$ cat src/rtl/riscv_pkg.sv
// riscv_pkg: datapath constants shared by the RISC-V slice.
//   XLEN         default datapath width
//   REQ_*        fixed requester indices used when the shared adder is
//                wired into the datapath (port order on req_valid etc.)
package riscv_pkg;

  localparam int XLEN       = 32;

  localparam int REQ_PC4    = 0;
  localparam int REQ_BRANCH = 1;
  localparam int REQ_AGU    = 2;

endpackage

$ cat src/rtl/ripple_adder.sv
// ripple_adder: (n+1)-bit ripple-carry adder.
//   a, b   operands [n:0]
//   cin    carry in
//   s      sum [n:0]
//   cout   carry out of bit n
module ripple_adder #(
  parameter int n = 31
) (
  input  logic [n:0] a,
  input  logic [n:0] b,
  input  logic       cin,
  output logic [n:0] s,
  output logic       cout
);

  logic [n+1:0] c;

  assign c[0] = cin;

  for (genvar i = 0; i <= n; i++) begin : g_bit
    assign s[i]   = a[i] ^ b[i] ^ c[i];
    assign c[i+1] = (a[i] & b[i]) | (c[i] & (a[i] ^ b[i]));
  end

  assign cout = c[n+1];

endmodule

$ cat src/rtl/rr_arbiter.sv
// rr_arbiter: combinational round-robin grant.
//   req   request vector [NREQ-1:0]
//   ptr   highest-priority index for this cycle (must be < NREQ)
//   gnt   index of the first set req at or after ptr, wrapping
//   any   at least one request is set (gnt is meaningless otherwise)
module rr_arbiter #(
  parameter int NREQ = 2,
  parameter int IDW  = (NREQ > 1) ? $clog2(NREQ) : 1
) (
  input  logic [NREQ-1:0] req,
  input  logic [IDW-1:0]  ptr,
  output logic [IDW-1:0]  gnt,
  output logic            any
);

  localparam logic [IDW:0] NR = (IDW+1)'(NREQ);

  // Rotate the request vector so that ptr lands on bit 0; the first set
  // bit of the rotated vector is then the offset from ptr to the winner.
  logic [2*NREQ-1:0] dbl;
  logic [NREQ-1:0]   rot;
  logic [IDW-1:0]    off;
  logic [IDW:0]      wsum;
  logic [IDW:0]      wrap;

  assign dbl = {req, req} >> ptr;
  assign rot = dbl[NREQ-1:0];

  always_comb begin
    off = '0;
    for (int j = NREQ-1; j >= 0; j--)
      if (rot[j]) off = IDW'(j);
  end

  assign any  = |req;
  assign wsum = {1'b0, ptr} + {1'b0, off};
  assign wrap = (wsum >= NR) ? wsum - NR : wsum;
  assign gnt  = wrap[IDW-1:0];

endmodule

$ cat src/rtl/adder_share_arbiter.sv
// adder_share_arbiter: one W-bit adder shared by NREQ requesters.
// Round-robin grant, valid/ready per requester, single result register
// returned with the owning requester's id. One add per cycle, result
// visible the cycle after accept.
//   clk, rst_n              clock, async active-low reset
//   req_valid/req_ready     per-requester handshake (ready is one-hot or 0)
//   req_a, req_b            packed operands, requester i at [i*W +: W]
//   resp_valid/resp_ready   result handshake
//   resp_id                 requester owning the result
//   resp_sum, resp_cout     (a+b) mod 2^W and its carry out
module adder_share_arbiter
  import riscv_pkg::*;
#(
  parameter int NREQ = 2,
  parameter int W    = XLEN,
  parameter int IDW  = (NREQ > 1) ? $clog2(NREQ) : 1
) (
  input  logic              clk,
  input  logic              rst_n,
  input  logic [NREQ-1:0]   req_valid,
  output logic [NREQ-1:0]   req_ready,
  input  logic [NREQ*W-1:0] req_a,
  input  logic [NREQ*W-1:0] req_b,
  output logic              resp_valid,
  input  logic              resp_ready,
  output logic [IDW-1:0]    resp_id,
  output logic [W-1:0]      resp_sum,
  output logic              resp_cout
);

  localparam logic [IDW-1:0] LAST = IDW'(NREQ-1);

  logic                      full;
  logic [IDW-1:0]            rr_ptr;
  logic [IDW-1:0]            gnt;
  logic                      any;
  logic                      can_accept;
  logic                      accept;
  logic [NREQ-1:0]           onehot;
  logic [NREQ-1:0][W-1:0]    a_arr;
  logic [NREQ-1:0][W-1:0]    b_arr;
  logic [W-1:0]              a_sel;
  logic [W-1:0]              b_sel;
  logic [W-1:0]              sum;
  logic                      cout;

  rr_arbiter #(.NREQ(NREQ), .IDW(IDW)) u_arb (
    .req (req_valid),
    .ptr (rr_ptr),
    .gnt (gnt),
    .any (any)
  );

  // A drain in the same cycle frees the register, so accept is allowed
  // while full as long as the consumer takes the current result.
  assign can_accept = !full | resp_ready;
  assign accept     = rst_n & can_accept & any;

  always_comb begin
    onehot = '0;
    for (int i = 0; i < NREQ; i++)
      onehot[i] = (gnt == IDW'(i));
  end

  // Ready depends only on valid/resp_ready/state, never on operands.
  assign req_ready = accept ? (onehot & req_valid) : '0;

  assign a_arr = req_a;
  assign b_arr = req_b;
  assign a_sel = a_arr[gnt];
  assign b_sel = b_arr[gnt];

  ripple_adder #(.n(W-1)) u_add (
    .a    (a_sel),
    .b    (b_sel),
    .cin  (1'b0),
    .s    (sum),
    .cout (cout)
  );

  always_ff @(posedge clk or negedge rst_n) begin
    if (!rst_n) begin
      full      <= 1'b0;
      rr_ptr    <= '0;
      resp_id   <= '0;
      resp_sum  <= '0;
      resp_cout <= 1'b0;
    end else begin
      if (accept) begin
        full      <= 1'b1;
        resp_id   <= gnt;
        resp_sum  <= sum;
        resp_cout <= cout;
        rr_ptr    <= (gnt == LAST) ? '0 : gnt + 1'b1;
      end else if (resp_ready) begin
        full      <= 1'b0;
      end
    end
  end

  assign resp_valid = full;

endmodule

$ cat config.mk
export PLATFORM = ihp-sg13g2
export DESIGN_NAME = adder_share_arbiter
export DESIGN_NICKNAME = d
export VERILOG_FILES = /design/src/rtl/riscv_pkg.sv /design/src/rtl/ripple_adder.sv /design/src/rtl/rr_arbiter.sv /design/src/rtl/adder_share_arbiter.sv
export SDC_FILE = /design/constraint.sdc
export NUM_CORES = 1
export LEC_CHECK = 0
export ABC_CLOCK_PERIOD_IN_PS = 2750
export BUFFER_PORTS_ARGS = -buffer_cell sg13g2_buf_2
export CAP_MARGIN = 20
export CORE_MARGIN = 30
export CORE_UTILIZATION = 45
export DETAILED_ROUTE_END_ITERATION = 10
export MAX_ROUTING_LAYER = Metal4
export PLACE_DENSITY_LB_ADDON = 0.05
export SLEW_MARGIN = 20
export SYNTH_ARGS = -nofsm -noshare
export SYNTH_HDL_FRONTEND = slang
export SYNTH_SLANG_ARGS = --single-unit
$ cat constraint.sdc
create_clock -name clk -period 2.75 [get_ports clk]
set_input_delay 0.275 -clock clk [delete_from_list [all_inputs] [get_ports clk]]
set_output_delay 0.275 -clock clk [all_outputs]
set_load 0.005 [all_outputs]
==> run_results.csv, run 1 <==
group,metric,value,unit
final_layout,syn_to_final_growth,22.93,%
setup_path,worstPathRequired,2.85,ns
sta,final-setup-viol-count,0,
cts,clkTransAtPathRegs,0.04,ns
setup_path,end_kind,"flip-flop",
synthesis,syn_inst,618,
synthesis,synth_warnings,1,
setup_path,r2r-start,"rr_ptr",
setup_path,crit_start,"rr_ptr",
synthesis,synth.yosys.seq_area_share,0.2265,
sta,hold_violations,0,
final_layout,utilization,0.5684,
setup_path,arrival,2.65,ns
sta,maxSlewViolCount,0,
setup_path,critPathMaxFanout,8,
flow_run,cap_violations,0,
status,status,"finished, final reports clean",
cts,root_buffer,"buf_4",
floorplanning,dieHeight,191.6,um
routing,drt_iter0_markers,217,
synthesis,synth_cell_types,30,
floorplanning,dieArea,0.03669,sq mm
cts,cts_tree,"done",
place,dp_hpwl,19490,um
global_routing,grtUsageTotal,0.1105,
routing,vias,4796,
pwr,p_sw,711.8,uW
global_routing,grt_pass1_wl,33140,um
floorplanning,num_tap_cells,0,
sta,fin_tns_setup,0,ns
final_layout,layout_commonest_cell,"buf_2",
sta,whs,0.2504,ns
pwr,fin_total_pwr,2.276,mW
hold_path,hp-start,"resp_ready",
floorplanning,fp-row-count,34,
place,io_buffer_count,169,
floorplanning,die_w,191.6,um
sta,fin_worst_skew,0.004718,ns
pwr,peakVddDrop,2901,uV
floorplanning,initial_core_util,0.4624,
sta,fin_crit,2.547,ns
sta,max_clock_freq,392.6,MHz
pwr,p_leak,501.9,nW
sta,tightest_slew,0.3572,ns
setup_path,worstSetupPathType,"reg2reg",
global_routing,antenna_found_initial,0,
routing,wire_per_inst,27.40,um
synthesis,avgSynthCellArea,12.60,sq um
final_layout,fin_area,0.009573,sq mm
final_layout,layout-drive-gt1-share,0.2304,
hold_path,hp-class,"in2reg",
place,gp_congestion,0.7028,
global_routing,first_global_vias,5020,
cts,clockBufferDepth,2,
setup_path,r2r-end,"resp_sum[21]",
pwr,power_density,237.8,mW/mm^2
floorplanning,core_area,0.01684,sq mm
sta,rsz0062_at_grt,"false",
sta,drv_fanout,0,
pwr,p_sw_frac,0.3127,
cts,h-tree-depth,3,
synthesis,syn-cell-area,0.007787,sq mm
setup_path,cp-endpoint,"resp_sum[21]",
sta,slew_headroom,0.8575,
setup_path,startpoint_type,"flip-flop",
global_routing,grt_start_max_net_pins,9,
routing,wirelength,22360,um
setup_path,r2r_slack,0.20,ns
hold_path,hold_depth,3,
sta,fin_crit_sh,0.9262,
global_routing,grt_overflow,0,
final_layout,final_cell_mix,"buf_2, nand2_1, o21ai_1",
final_layout,nets,947,
cts,numCtsBuffers,9,
routing,drc,0,
place,place_area,0.009408,sq mm
pwr,p_int,1.564,mW
synthesis,ys_seq_elements,36,
cts,clock_latency,0.23,ns
cts,cts_hold_buf,0,
pwr,clockPowerShare,0.115,
setup_path,r2r_cells,14,
floorplanning,ios,170,
pwr,seq_power_share,0.446,
synthesis,syn-num-nets,751,
routing,ant_nets,0,
routing,via_per_inst,5.877,
pwr,pwr-share-comb,0.439,
routing,firstDrtPassIters,4,
final_layout,antenna_cells,0,
cts,clock-sinks,36,
-- synth_stat cells --
master    number  area, sq um
a221oi_1      13        188.7
nor4_2         1        21.77
buf_2          6        54.43
xnor2_1       51        740.3
or3_1          2        25.40
nor3_1        11        99.79
nand4_1        3        32.66
o21ai_1       69        626.0
nor2_1        52        377.4
and3_1         4        50.80
inv_1         23        125.2
mux2_1        37        671.3
a22oi_1       23        249.5
dfrbpq_1      36         1764
a21oi_1       47        426.4
nand3_1       16        145.2
a21oi_2        1        14.52
and4_1         3        43.55
buf_4          2        29.03
nand2b_1      13        117.9
mux2_2         1        19.96
nor2b_1        7        63.50
xor2_1        36        522.5
or2_1         15        136.1
a21o_1        18        228.6
and2_1        26        235.9
buf_1         18        130.6
buf_8          2        47.17
nand2_1       81        587.9
nor4_1         1        10.89
-- worst min path at each step --
stage / to / slack, ns
CTS: resp_valid / 0.24
global placement: resp_sum[28] / 0.27
global route: resp_valid / 0.24
finish: resp_valid / 0.25
detailed placement: resp_sum[3] / 0.28
floorplan: resp_sum[31] / 0.27
-- layout make-up --
class | count | area [sq um]
multi-input cells | 531 | 5639
clock inverters | 4 | 21.77
inverters | 23 | 125.2
fillers | 998 | 7268
flip-flops and latches | 36 | 1764
clock buffers | 9 | 130.6
repair buffers | 213 | 1892
-- worst max-delay path, cell delays in order, from the launching register on --
cell      delay, ns
dfrbpq_1       0.22
or2_1          0.18
a21oi_2        0.14
buf_8          0.12
mux2_2         0.21
o21ai_1        0.19
a22oi_1        0.17
a21o_1         0.18
and2_1         0.11
o21ai_1        0.31
a21oi_1        0.14
nor2b_1        0.13
a21oi_1        0.12
xnor2_1        0.11
o21ai_1        0.09
-- flip-flops by register name, summed over array words and instances, names as in the netlist --
register and flops:
resp_id 1, resp_sum 32, rr_ptr 1, resp_cout 1
resp_valid 1
-- power by group through the flow --
| stage | logic (mW) | clock network, mW | registers, mW |
|---|---|---|---|
| final | 1.00 | 0.261 | 1.02 |
| after global routing | 1.12 | 0.291 | 1.03 |
| after CTS | 1.01 | 0.270 | 1.02 |
| after detailed placement | 1.01 | 0 | 1.02 |
| after global placement | 0.995 | 0 | 1.02 |
| after floorplan | 0.602 | 0 | 1.02 |
-- logic make-up after synthesis --
logic type,share of synthesized area
XOR/XNOR,0.1622
flip-flops,0.2265
multiplexers,0.08878
buffers and inverters,0.04963
AND/OR/NAND/NOR,0.2503
AO/OA/AOI/OAI,0.2227
-- through the flow --
stage / std cells / setup WS, ns
after floorplan: 618 / 0.4682
after global placement: 802 / 0.1628
after detailed placement: 802 / 0.07345
after CTS: 815 / 0.2088
after global routing: 816 / 0.009675
final: 816 / 0.2029
-- routing by layer --
| layer | share of wire | wire (um) | global-route usage | up-vias |
|---|---|---|---|---|
| Metal1 | - | - | - | 2543 |
| Metal2 | 0.51 | 11310 | 0.1896 | 2144 |
| Metal3 | 0.47 | 10500 | 0.1347 | 109 |
| Metal4 | 0.024 | 547 | 0.0003640 | 0 |
| Metal5 | 0 | 0 | - | - |
-- what timing repair did --
item	in CTS	in global routing
hold endpoints to repair	0	0
setup buffers	0	1
resized for setup	0	2
endpoints found under the setup margin	0	2
Note: power is estimated with default switching activity, not from simulation.
==> run 2, diff against run 1 <==
--- a/config.mk
+++ b/config.mk
@@ -8,12 +8,13 @@
 export ABC_CLOCK_PERIOD_IN_PS = 2750
 export BUFFER_PORTS_ARGS = -buffer_cell sg13g2_buf_2
 export CAP_MARGIN = 20
+export CELL_PAD_IN_SITES_DETAIL_PLACEMENT = 1
+export CELL_PAD_IN_SITES_GLOBAL_PLACEMENT = 2
 export CORE_MARGIN = 30
-export CORE_UTILIZATION = 45
+export CORE_UTILIZATION = 31
 export DETAILED_ROUTE_END_ITERATION = 10
 export MAX_ROUTING_LAYER = Metal4
 export PLACE_DENSITY_LB_ADDON = 0.05
-export SLEW_MARGIN = 20
 export SYNTH_ARGS = -nofsm -noshare
 export SYNTH_HDL_FRONTEND = slang
 export SYNTH_SLANG_ARGS = --single-unit
==> run 2 against run 1 <==
Final cell count up 0.49%. Core utilization down 17 points. Flip-flop and latch count unchanged. Critical path type unchanged.
==> run_results.csv, run 2 (same netlist as run 1, synthesis figures left out) <==
group,metric,value,unit
cts,cts_hold_buf,0,
global_routing,grt_overflow,0,
floorplanning,dieArea,0.04774,sq mm
setup_path,critPathMaxFanout,8,
sta,slew_headroom,0.8753,
pwr,p_sw,765.0,uW
setup_path,worstPathRequired,2.80,ns
cts,numCtsBuffers,9,
setup_path,arrival,2.55,ns
final_layout,largest_register_ffs,32,
setup_path,path_buf_inv,3,
floorplanning,num_tap_cells,0,
final_layout,largest_register,"resp_sum",
final_layout,nFillCells,1920,
routing,wl_metal4,276,um
cts,clock-sinks,36,
pwr,p_leak,883.7,nW
place,detailedPlace.worstSlack,-0.004990,ns
cts,h-tree-depth,3,
routing,metal2_length,13150,um
final_layout,syn_to_final_growth,24.30,%
final_layout,antenna_cells,0,
sta,rsz0062_at_grt,"false",
place,dp_hpwl,22050,um
global_routing,first_global_vias,5351,
pwr,clockPowerShare,0.169,
sta,fin_crit_sh,0.9102,
sta,maxSlewViolCount,0,
setup_path,max_stage_delay,0.25,ns
routing,ant_nets,0,
setup_path,critical-path-top-delay-family,"compound AO/OA/AOI/OAI gates",
sta,fin_worst_skew,0.005985,ns
setup_path,crit_slowest_cell,"o21ai_1",
sta,tightest_slew,0.3127,ns
routing,via_per_inst,5.932,
cts,root_buffer,"buf_8",
hold_path,hp-class,"reg2reg",
sta,drv_fanout,0,
floorplanning,initial_core_util,0.3182,
final_layout,layout-drive-gt1-share,0.2305,
pwr,p_int,1.686,mW
pwr,peakVddDrop,3691,uV
cts,cts_tree,"done",
pwr,seq_power_share,0.415,
place,io_buffer_count,169,
floorplanning,ios,170,
global_routing,grt_pass1_wl,37380,um
sta,fin_tns_setup,0,ns
place,gp_congestion,0.7144,
floorplanning,fp-row-count,41,
floorplanning,core_area,0.02447,sq mm
global_routing,grt_start_max_net_pins,9,
sta,final-setup-viol-count,0,
setup_path,startpoint_type,"flip-flop",
setup_path,crit_top_cell,"o21ai_1",
pwr,p_sw_frac,0.3120,
floorplanning,dieHeight,218.5,um
setup_path,worstPathCellList,"or2_1, a21oi_2, buf_8, buf_2, mux2_1, and4_1, nand4_1, a21o_1, and2_1, o21ai_1, buf_1, a21o_1, o21ai_1, mux2_1, xnor2_1, o21ai_1",
routing,firstDrtPassIters,4,
routing,wirelength,25150,um
sta,whs,0.2760,ns
flow_run,cap_violations,0,
final_layout,final_cell_mix,"buf_2, nand2_1, o21ai_1",
global_routing,antenna_found_initial,0,
global_routing,grtUsageTotal,0.09539,
routing,wl_metal3,11730,um
final_layout,nets,951,
sta,hold_violations,0,
sta,setup_slack,0.2470,ns
pwr,power_density,253.3,mW/mm^2
status,status,"finished, final reports clean",
routing,drt_iter0_markers,178,
sta,max_clock_freq,399.5,MHz
routing,drc,0,
cts,clock_latency,0.18,ns
cts,clockBufferDepth,2,
routing,vias,4864,
cts,clkTransAtPathRegs,0.03,ns
sta,fin_crit,2.503,ns
floorplanning,die_w,218.5,um
pwr,pwr-share-comb,0.416,
final_layout,utilization,0.3955,
setup_path,end_kind,"flip-flop",
routing,wire_per_inst,30.67,um
setup_path,worstSetupPathType,"reg2reg",
final_layout,layout_commonest_cell,"buf_2",
run 2: final timing paths:
path,cells after the start,end,start,slack [ns]
setup / recovery,16,resp_sum[19],rr_ptr,0.25
hold / removal,2,resp_sum[31],resp_sum[31],0.28
setup reg to reg,16,resp_sum[19],rr_ptr,0.25
hold reg to reg,2,resp_sum[31],resp_sum[31],0.28
max in group asynchronous,4,resp_sum[26],rst_n,1.55
min in group asynchronous,1,resp_sum[5],rst_n,0.32
run 2: final cells by class:
| class | instances | area, sq um | share of cell area |
|---|---|---|---|
| Clock buffer | 9 | 212.3 | 0.02193 |
| Clock inverter | 4 | 21.77 | 0.002249 |
| Inverter | 23 | 125.2 | 0.01293 |
| Timing Repair Buffer | 217 | 1907 | 0.1970 |
| Sequential cell | 36 | 1764 | 0.1822 |
| Multi-Input combinational cell | 531 | 5650 | 0.5837 |
run 2: worst register-to-register path, delay by kind of cell (launching register included):
kind                      cells  stage delay, ns
buffers and inverters         3            0.39
and+or+nand+nor               4            0.57
xor gates and xnor gates      1            0.11
AOI/OAI and AO/OA             6            0.83
muxes                         2            0.28
DFF                           1            0.21
run 2: what timing repair did:
action | CTS | global route
endpoints found under the setup margin | 0 | 7
setup buffers | 0 | 3
resized for setup | 0 | 4
run 2: layer usage:
metal / track usage / part of all wire
Metal5: - / 0
Metal4: 0.0002724 / 0.011
Metal3: 0.1171 / 0.47
Metal2: 0.1630 / 0.52
run 2: power by group through the flow:
stage / Sequential (mW) / Clock [mW] / Combinational, mW
final: 1.02 / 0.413 / 1.02
after global routing: 1.04 / 0.448 / 1.14
after CTS: 1.02 / 0.425 / 1.04
after detailed placement: 1.03 / 0 / 1.03
after global placement: 1.02 / 0 / 1.02
after floorplan: 1.02 / 0 / 0.602
run 2: per-stage QoR:
step | power [mW] | instances | instance area, sq um
final | 2.452 | 820 | 9680
after global routing | 2.628 | 820 | 9680
after CTS | 2.484 | 817 | 9640
after detailed placement | 2.059 | 804 | 9406
after global placement | 2.042 | 804 | 9406
after floorplan | 1.621 | 618 | 7787
==> run 3, diff against run 2 <==
--- a/config.mk
+++ b/config.mk
@@ -12,6 +12,7 @@
 export CELL_PAD_IN_SITES_GLOBAL_PLACEMENT = 2
 export CORE_MARGIN = 30
 export CORE_UTILIZATION = 31
+export CTS_BUF_LIST = sg13g2_buf_16
 export DETAILED_ROUTE_END_ITERATION = 10
 export MAX_ROUTING_LAYER = Metal4
 export PLACE_DENSITY_LB_ADDON = 0.05
==> run 3 against run 2 <==
Sequential share of layout area decreased by 0.37 points. Critical path depth unchanged. Combinational power about the same. Clock power increased by 65%. Register-to-register slack about the same. Final cell count unchanged. Largest cell class unchanged. Highest routed layer unchanged.
==> run_results.csv, run 3 (same netlist as run 1, synthesis figures left out) <==
group,metric,value,unit
global_routing,grt_pass1_wl,37090,um
floorplanning,ios,170,
cts,cts_tree,"done",
floorplanning,fp-row-count,41,
place,dp_hpwl,22050,um
hold_path,hp-class,"reg2reg",
sta,fin_crit_sh,0.9094,
sta,setup_slack,0.2492,ns
sta,fin_crit,2.501,ns
pwr,power_density,275.5,mW/mm^2
routing,drt_iter0_markers,209,
place,gp_congestion,0.7144,
cts,h-tree-depth,3,
pwr,peakVddDrop,8039,uV
sta,final-setup-viol-count,0,
final_layout,nets,951,
routing,ant_nets,0,
global_routing,first_global_vias,5339,
place,io_buffer_count,169,
pwr,p_leak,875.7,nW
global_routing,grt_overflow,0,
setup_path,worstPathRequired,2.78,ns
sta,maxSlewViolCount,0,
setup_path,worstPathCellList,"or2_1, a21oi_2, buf_8, buf_1, or3_1, a221oi_1, a22oi_1, a21o_1, and2_1, o21ai_1, buf_1, a21o_1, o21ai_1, mux2_1, xnor2_1, o21ai_1",
cts,root_buffer,"buf_16",
floorplanning,dieHeight,218.5,um
cts,clock_latency,0.16,ns
cts,clkTransAtPathRegs,0.02,ns
setup_path,startpoint_type,"flip-flop",
final_layout,antenna_cells,0,
setup_path,crit_slowest_cell,"o21ai_1",
sta,tightest_slew,0.3129,ns
setup_path,worstSetupPathType,"reg2reg",
place,dpl.cell_count,804,
routing,vias,4804,
routing,via_per_inst,5.859,
flow_run,cap_violations,0,
final_layout,layout_commonest_cell,"buf_2",
final_layout,layout-drive-gt1-share,0.2305,
final_layout,utilization,0.4037,
cts,numCtsBuffers,9,
routing,wirelength,24960,um
final_layout,fin_area,0.009881,sq mm
cts,clock-sinks,36,
routing,wire_per_inst,30.44,um
status,status,"finished, final reports clean",
routing,wl_metal4,159,um
setup_path,arrival,2.53,ns
place,place_area,0.009406,sq mm
cts,clockBufferDepth,2,
routing,firstDrtPassIters,4,
floorplanning,die_w,218.5,um
floorplanning,num_tap_cells,0,
routing,wl_metal3,11650,um
final_layout,largest_register,"resp_sum",
pwr,fin_total_pwr,2.722,mW
global_routing,antenna_found_initial,0,
sta,whs,0.2744,ns
sta,hold_violations,0,
sta,max_clock_freq,399.9,MHz
floorplanning,initial_core_util,0.3182,
floorplanning,dieArea,0.04774,sq mm
setup_path,end_kind,"flip-flop",
sta,rsz0062_at_grt,"false",
place,detailedPlace.worstSlack,-0.004990,ns
sta,drv_fanout,0,
setup_path,crit_top_cell,"o21ai_1",
final_layout,nFillCells,1907,
final_layout,final_cell_mix,"buf_2, nand2_1, o21ai_1",
final_layout,syn_to_final_growth,26.89,%
final_layout,stdcell_count,820,
floorplanning,core_area,0.02447,sq mm
sta,slew_headroom,0.8752,
setup_path,critPathMaxFanout,8,
setup_path,max_stage_delay,0.25,ns
final_layout,largest_register_ffs,32,
routing,drc,0,
sta,fin_worst_skew,0.001720,ns
global_routing,grt_start_max_net_pins,9,
global_routing,grtUsageTotal,0.09447,
sta,fin_tns_setup,0,ns
routing,metal2_length,13150,um
run 3: worst paths after layout:
| check | from | end | slack, ns | cells after the start |
|---|---|---|---|---|
| min in group asynchronous | rst_n | resp_sum[5] | 0.34 | 1 |
| worst min register to register | resp_sum[31] | resp_sum[31] | 0.27 | 2 |
| worst min-delay path | resp_sum[31] | resp_sum[31] | 0.27 | 2 |
| worst max register to register | rr_ptr | resp_sum[19] | 0.25 | 16 |
| max in group asynchronous | rst_n | resp_sum[26] | 1.53 | 4 |
| worst max-delay path | rr_ptr | resp_sum[19] | 0.25 | 16 |
run 3: area by class of cell:
| cell class | count | area (sq um) | area share |
|---|---|---|---|
| clock buffers | 9 | 408.2 | 0.04131 |
| clock inverters | 4 | 21.77 | 0.002203 |
| inverters | 23 | 125.2 | 0.01267 |
| multi-input cells | 531 | 5655 | 0.5723 |
| flip-flops and latches | 36 | 1764 | 0.1785 |
| repair buffers | 217 | 1907 | 0.1930 |
run 3: where the power goes:
| part | switching [mW] | total, mW | internal, mW |
|---|---|---|---|
| registers | 0.0596 | 1.02 | 0.960 |
| clock network | 0.202 | 0.682 | 0.479 |
| logic | 0.537 | 1.02 | 0.483 |
| total | 0.799 | 2.72 | 1.92 |
run 3: what timing repair did:
item	CTS	global route
endpoints found under the setup margin	0	6
gates resized for setup	0	4
hold buffers	0	0
setup buffers	0	3
run 3: metal layers:
metal | vias to the layer above | GRT usage | part of all wire
Metal5 | - | - | 0
Metal4 | 0 | 0.0002724 | 0.0064
Metal3 | 38 | 0.1168 | 0.47
Metal2 | 2206 | 0.1603 | 0.53
Metal1 | 2560 | - | -
run 3: critical path, delay by kind of cell (launching register included):
family / cells / cell delay, ns
flops: 1 / 0.22
xor+xnor: 1 / 0.11
buf+inv: 3 / 0.33
mux: 1 / 0.14
simple gates: 3 / 0.44
compound gates: 8 / 1.12
